File: config.mk
export PLATFORM = ihp-sg13g2
export DESIGN_NAME = shift_sequencer_16bit
export DESIGN_NICKNAME = d
export VERILOG_FILES = /design/src/rtl/shift_sequencer_16bit.sv
export SDC_FILE = /design/constraint.sdc
export NUM_CORES = 1
export LEC_CHECK = 0
export ABC_AREA = 1
export BUFFER_PORTS_ARGS = -buffer_cell sg13g2_buf_2
export CAP_MARGIN = 25
export CORE_AREA = 18 18 137 140
export DETAILED_ROUTE_END_ITERATION = 7
export DIE_AREA = 0 0 155 158
export GPL_TIMING_DRIVEN = 0
export PLACE_DENSITY = 0.63
export SLEW_MARGIN = 20
export SYNTH_ARGS = -nofsm -noshare
export SYNTH_HDL_FRONTEND = slang
export SYNTH_SLANG_ARGS = --single-unit
File: constraint.sdc
create_clock -name clk -period 1.47 [get_ports clk]
set_input_delay 0.0735 -clock clk [delete_from_list [all_inputs] [get_ports clk]]
set_output_delay 0.0735 -clock clk [all_outputs]
set_load 0.02 [all_outputs]
File: src/rtl/shift_sequencer_16bit.sv
// Multi-cycle sequencer wrapping a 4-bit-amount combinational barrel shifter.
// Optional SHIFT_SEQ_EARLY_ZERO_EN: amounts >= 16 complete in DONE without any shifter pass.
module shift_sequencer_16bit #(
  parameter int AMT_W = 6,
  parameter int CHUNK = 15
) (
  input  logic             clk,
  input  logic             reset,
  input  logic             in_valid,
  output logic             in_ready,
  input  logic [15:0]      in_data,
  input  logic [AMT_W-1:0] in_amt,
  input  logic             in_dir,
  output logic [15:0]      sh_a,
  output logic [3:0]       sh_amt,
  output logic             sh_choice,
  input  logic [15:0]      sh_y,
  output logic             out_valid,
  input  logic             out_ready,
  output logic [15:0]      out_data,
  output logic             busy
);

  localparam logic [1:0] S_IDLE  = 2'd0;
  localparam logic [1:0] S_SHIFT = 2'd1;
  localparam logic [1:0] S_DONE  = 2'd2;

  logic [1:0]       state_q, state_d;
  logic [15:0]      work_q, work_d;
  logic [AMT_W-1:0] rem_q, rem_d;
  logic             dir_q, dir_d;
  logic [15:0]      out_q, out_d;
  logic [15:0]      hold_a_q, hold_a_d;
  logic [3:0]       hold_amt_q, hold_amt_d;
  logic             hold_c_q, hold_c_d;

  logic [3:0]       pass_amt;
  logic             last_pass;

  assign last_pass = (rem_q <= AMT_W'(CHUNK));
  assign pass_amt  = last_pass ? rem_q[3:0] : 4'(CHUNK);

  always_comb begin
    state_d    = state_q;
    work_d     = work_q;
    rem_d      = rem_q;
    dir_d      = dir_q;
    out_d      = out_q;
    hold_a_d   = hold_a_q;
    hold_amt_d = hold_amt_q;
    hold_c_d   = hold_c_q;
    case (state_q)
      S_IDLE: begin
        if (in_valid) begin
          work_d  = in_data;
          rem_d   = in_amt;
          dir_d   = in_dir;
          state_d = S_SHIFT;
`ifdef SHIFT_SEQ_EARLY_ZERO_EN
          if (in_amt >= AMT_W'(16)) begin
            state_d = S_DONE;
            out_d   = '0;
          end
`endif
        end
      end
      S_SHIFT: begin
        work_d     = sh_y;
        rem_d      = rem_q - AMT_W'(pass_amt);
        // Snapshot what the shifter sees so sh_* hold after SHIFT exits.
        hold_a_d   = work_q;
        hold_amt_d = pass_amt;
        hold_c_d   = dir_q;
        if (last_pass) begin
          state_d = S_DONE;
          out_d   = sh_y;
        end
      end
      S_DONE: begin
        if (out_ready) state_d = S_IDLE;
      end
      default: state_d = S_IDLE;
    endcase
  end

  always_ff @(posedge clk or posedge reset) begin
    if (reset) begin
      state_q    <= S_IDLE;
      work_q     <= '0;
      rem_q      <= '0;
      dir_q      <= 1'b0;
      out_q      <= '0;
      hold_a_q   <= '0;
      hold_amt_q <= '0;
      hold_c_q   <= 1'b0;
    end else begin
      state_q    <= state_d;
      work_q     <= work_d;
      rem_q      <= rem_d;
      dir_q      <= dir_d;
      out_q      <= out_d;
      hold_a_q   <= hold_a_d;
      hold_amt_q <= hold_amt_d;
      hold_c_q   <= hold_c_d;
    end
  end

  assign in_ready  = (state_q == S_IDLE);
  assign out_valid = (state_q == S_DONE);
  assign busy      = (state_q != S_IDLE);
  assign out_data  = out_q;
  assign sh_a      = (state_q == S_SHIFT) ? work_q   : hold_a_q;
  assign sh_amt    = (state_q == S_SHIFT) ? pass_amt : hold_amt_q;
  assign sh_choice = (state_q == S_SHIFT) ? dir_q    : hold_c_q;

endmodule

==> results of run 1 <==
==> cells by family after synthesis <==
| logic type | synth area share, % |
|---|---|
| mux | 6.72 |
| flops | 62.5 |
| buf+inv | 8.06 |
| simple gates | 9.74 |
| compound gates | 13.0 |
==> worst min-delay path by stage <==
stage and endpoint:
2_1_floorplan rem_q[5], 3_3_place_gp rem_q[0], 3_5_place_dp work_q[2], 4_1_cts rem_q[1], 5_1_grt rem_q[1], 6_report rem_q[1]
==> layout make-up <==
| class | instances | area [um^2] | area share, % |
|---|---|---|---|
| clock inverter | 2 | 10.9 | 0.158 |
| buffer | 12 | 118 | 1.72 |
| timing repair buffer | 147 | 1600 | 23.3 |
| clock buffer | 17 | 392 | 5.70 |
| inverter | 50 | 278 | 4.04 |
| multi-input combinational | 143 | 1440 | 20.9 |
| sequential | 62 | 3040 | 44.2 |
==> cells in the mapped netlist, drive strengths merged <==
cell    instances  area share [%]
nor2b           2            0.37
inv            50             5.7
nor2            6             1.0
a22oi          22             4.9
nand2b          2            0.37
mux2           18             6.7
nand4           1            0.22
nand2          42             6.3
buf            12             2.4
a21oi          22             4.2
nand3b          2            0.52
nand3           5            0.93
dfrbpq         62              62
o21ai          21             3.9
==> stage by stage <==
stage	instances	utilization (%)
after floorplan	267	-
after global placement	349	39.1
after detailed placement	374	40.4
after CTS	433	47.8
after global routing	433	47.9
final	433	47.9
==> worst reg2reg max path, stage by stage (launching register included) <==
cell           delay, ns
dfrbpq_1            0.20
inv_2               0.05
a21oi_2             0.11
inv_1               0.08
buf_1               0.15
buf_2               0.13
a21oi_1             0.07
a22oi_1             0.06
dlygate4sd3_1       0.39
==> power breakdown <==
part / switching, mW / total, mW / internal, mW
Clock: 0.464 / 1.29 / 0.821
Combinational: 1.49 / 2.61 / 1.11
Sequential: 0.232 / 3.65 / 3.42
==> per-layer routing <==
layer | routed length [um] | global-route usage [%]
Metal2 | 6720 | 19.0
Metal3 | 4700 | 9.67
Metal4 | 303 | 0.0964
Metal5 | 0 | 0
==> timing repair <==
action,4_1_cts,5_1_grt
setup endpoints to repair,13,18
setup buffers,0,0
hold buffers,40,0
gates resized for setup,3,6
hold endpoints to repair,39,0
==> flip-flops by register name (all words and copies together) (netlist names) <==
signal	flops
hold_a_q	16
out_data	16
work_q	16
rem_q	6
hold_amt_q	4
state_q	2
dir_q	1
hold_c_q	1
==> impl_metrics.ini, run 1 <==
[sta]
drv_fanout = 1
fmax_ghz = 0.736
setup_violations = 0
drv_slew = 0
period_minus_slack_ns = 1.36
clock_skew_ns = 0.00439
hold_viol = 0
timing.hold.ws_ns = 0.0151
period_share_pct = 92.4
tns_ns = 0
worst_pin_slew_ns = 0.251
setup_slack_ns = 0.111
relSlewSlack_pct = 90.0
rsz0062_at_grt = no

[placed_design]
gp_congestion = 0.528
dp_hpwl_mm = 8.93
io_buffer_count = 82
postPlaceCellArea_um2 = 5790
dp_slack_ns = 0.213

[setup_path]
cp.depth = 8
cp_top_family = buffers and inverters
cp_slowest_cell = dlygate4sd3_1
worstSetupEndpointType = flip-flop
cp-startpoint = state_q[0]
reg2reg_from = state_q[0]
critPathMaxStageDelay_ns = 0.39
crit_end = work_q[7]
crit_fanout = 8
r2r_end = work_q[7]
cp_num_buf_inv = 5
arrival_ns = 1.57
crit_chain = inv_2 > a21oi_2 > inv_1 > buf_1 > buf_2 > a21oi_1 > a22oi_1 > dlygate4sd3_1
setup.worst_path.class = flip-flop to flip-flop
ff2ff_setup_slack_ns = 0.11
worstPathRequired_ns = 1.68
start_kind = flip-flop
reg2regPathDepth = 8

[clock_network]
insertion_delay_ns = 0.33
root_buffer = buf_4
cts_buffer_depth = 2
cts_tree = done
clock_sinks = 62
cts_max_level = 4
cts_made_buffers = 17
clk_pin_slew_ns = 0.03

[finish]
drive_above_1_share_pct = 27.0
post-route-cell-area_um2 = 6870
syn_to_final_growth_pct = 41.3
diodes = 0
nets = 476
mostFrequentLayoutCell = buf_2
most-common-layout-cells = buf_2 (88), dfrbpq_1 (62), inv_1 (49)
nFillCells = 841

[power]
peakVddDrop_mv = 12.8
power.density_nw_per_um2 = 1100
power_leakage_nw = 517
power_mw = 7.54

[yosys]
netlist_instances = 267
postSynthAreaPerCell_um2 = 18.2
yosysSeqAreaShare_pct = 62.5
yosys_register_bits = 62
syn_nets = 310
ys.warnings.count = 1
synthDistinctLibCells = 19
netlist_area_um2 = 4860

[detailed_routing]
viasPerCell = 5.73
dr.pass1.iters = 4
wl_per_cell_um = 27.1
drc = 0
vias = 2481
drt_iter0_drc = 114
wl_mm = 11.7
ant_nets = 0

[floorplan]
dieHeight_um = 158
tapCellCount = 0
fp.dieW_um = 155
initial_core_util_pct = 33.9
row_count = 32
core_um2 = 14300
io_pins = 83
dieArea_um2 = 24500

[outcome]
violations = fanout limit
outcome = complete, but fails checks

[global_route]
grt_overflow_total = 0
grt_pass1_wl_mm = 18.0
antenna_found_initial = 0
grt_max_degree = 17
track_usage_pct = 6.87
grt_pass1_vias = 2625

[worst_hold_path]
min_from = in_amt[1]
whs_path_depth = 5
hold_path_class = primary input to flip-flop

[job]
max_cap_violations = 0
Note: power is estimated with default switching activity, not from simulation.
==> inputs of run 2 (changes only) <==
--- a/config.mk
+++ b/config.mk
@@ -12,6 +12,7 @@
 export DETAILED_ROUTE_END_ITERATION = 7
 export DIE_AREA = 0 0 155 158
 export GPL_TIMING_DRIVEN = 0
+export HOLD_SLACK_MARGIN = 0.1
 export PLACE_DENSITY = 0.63
 export SLEW_MARGIN = 20
 export SYNTH_ARGS = -nofsm -noshare
==> impl_metrics.ini, run 2 (synthesis results as in run 1) <==
[outcome]
outcome = complete, but fails checks
violations = fanout limit

[placed_design]
gp_congestion = 0.528
postPlaceCellArea_um2 = 5790
dp_hpwl_mm = 8.93
dp_slack_ns = 0.213
io_buffer_count = 82
placed_cells = 374

[floorplan]
tapCellCount = 0
dieHeight_um = 158
initial_core_util_pct = 33.9
row_count = 32
io_pins = 83
fp.dieW_um = 155
dieArea_um2 = 24500
core_um2 = 14300

[finish]
diodes = 0
mostFrequentLayoutCell = buf_2
nFillCells = 841
fin_cells = 436
nets = 479
syn_to_final_growth_pct = 42.3
post-route-cell-area_um2 = 6920
most-common-layout-cells = buf_2 (88), dfrbpq_1 (62), inv_1 (49)
drive_above_1_share_pct = 26.8

[power]
peakVddDrop_mv = 12.9
power_mw = 7.56
power.density_nw_per_um2 = 1090
power_leakage_nw = 514

[clock_network]
cts_tree = done
post-cts-setup-buffers = 0
clock_sinks = 62
cts_made_buffers = 17
clk_pin_slew_ns = 0.03
cts_max_level = 4
cts_buffer_depth = 2
root_buffer = buf_4
insertion_delay_ns = 0.32

[global_route]
grt_pass1_wl_mm = 18.2
grt_overflow_total = 0
track_usage_pct = 6.91
grt_pass1_vias = 2641
grt_max_degree = 17
antenna_found_initial = 0

[setup_path]
worstSetupEndpointType = flip-flop
arrival_ns = 1.56
crit_fanout = 8
setup.worst_path.class = flip-flop to flip-flop
start_kind = flip-flop
worstPathRequired_ns = 1.68
reg2regPathDepth = 8

[worst_hold_path]
hold_path_class = primary input to async pin

[detailed_routing]
viasPerCell = 5.76
drt_iter0_drc = 129
wl_per_cell_um = 27.0
ant_nets = 0
dr.pass1.iters = 4
wl_mm = 11.8
vias = 2513
drc = 0

[sta]
setup_violations = 0
period_share_pct = 91.7
period_minus_slack_ns = 1.35
fmax_ghz = 0.742
rsz0062_at_grt = no
relSlewSlack_pct = 90.3
clock_skew_ns = 0.00193
hold_viol = 0
drv_slew = 0
worst_pin_slew_ns = 0.243
tns_ns = 0
drv_fanout = 1
setup_slack_ns = 0.123

[job]
max_cap_violations = 0
-- run 2: area by class of cell --
type                            count  area, um^2  share of cell area (%)
Timing Repair Buffer              150        1650                    23.9
Clock buffer                       17         392                    5.66
Buffer                             12         118                    1.70
Multi-Input combinational cell    143        1440                    20.7
Sequential cell                    62        3040                    43.9
Inverter                           50         278                    4.01
Clock inverter                      2        10.9                   0.157
-- run 2: worst paths after layout --
| check | slack, ns | to | startpoint |
|---|---|---|---|
| worst min-delay path | 0.20 | work_q[9] | reset |
| worst max register to register | 0.12 | work_q[7] | state_q[0] |
| min in group clk | 0.29 | out_data[10] | out_data[10] |
| worst min register to register | 0.29 | out_data[10] | out_data[10] |
| max in group asynchronous | 0.96 | out_data[11] | reset |
| worst max-delay path | 0.12 | work_q[7] | state_q[0] |
-- run 2: layer usage --
metal | up-vias | GRT usage (%) | wire length [um]
Metal1 | 1265 | - | -
Metal2 | 1177 | 19.2 | 6570
Metal3 | 71 | 9.67 | 4740
Metal4 | 0 | 0.0964 | 441
Metal5 | - | 0 | 0
-- run 2: what timing repair did --
action                                  CTS  global route
cloned                                    0             0
resized for setup                         3             6
hold buffers                             43             0
endpoints found under the setup margin   13            18
pin swaps                                 0             0
endpoints found under the hold margin    41             0
-- run 2: power breakdown --
| group | switching (mW) | total, mW | internal, mW |
|---|---|---|---|
| Clock | 0.460 | 1.28 | 0.821 |
| Sequential | 0.230 | 3.65 | 3.42 |
| Combinational | 1.50 | 2.63 | 1.13 |
-- run 2: worst max-delay path: stages (launching register included) --
cell and delay, ns:
dfrbpq_1 0.20, inv_2 0.05, a21oi_2 0.10, inv_1 0.08
buf_1 0.15, buf_2 0.12, a21oi_1 0.07, a22oi_1 0.06
dlygate4sd3_1 0.39
-- run 2: per-stage QoR --
step                      utilization (%)  hold WS [ns]
after detailed placement             40.4         0.263
after global routing                 48.3         0.208
after global placement               39.1         0.256
after floorplan                         -         0.180
after CTS                            48.1         0.204
final                                48.3         0.202
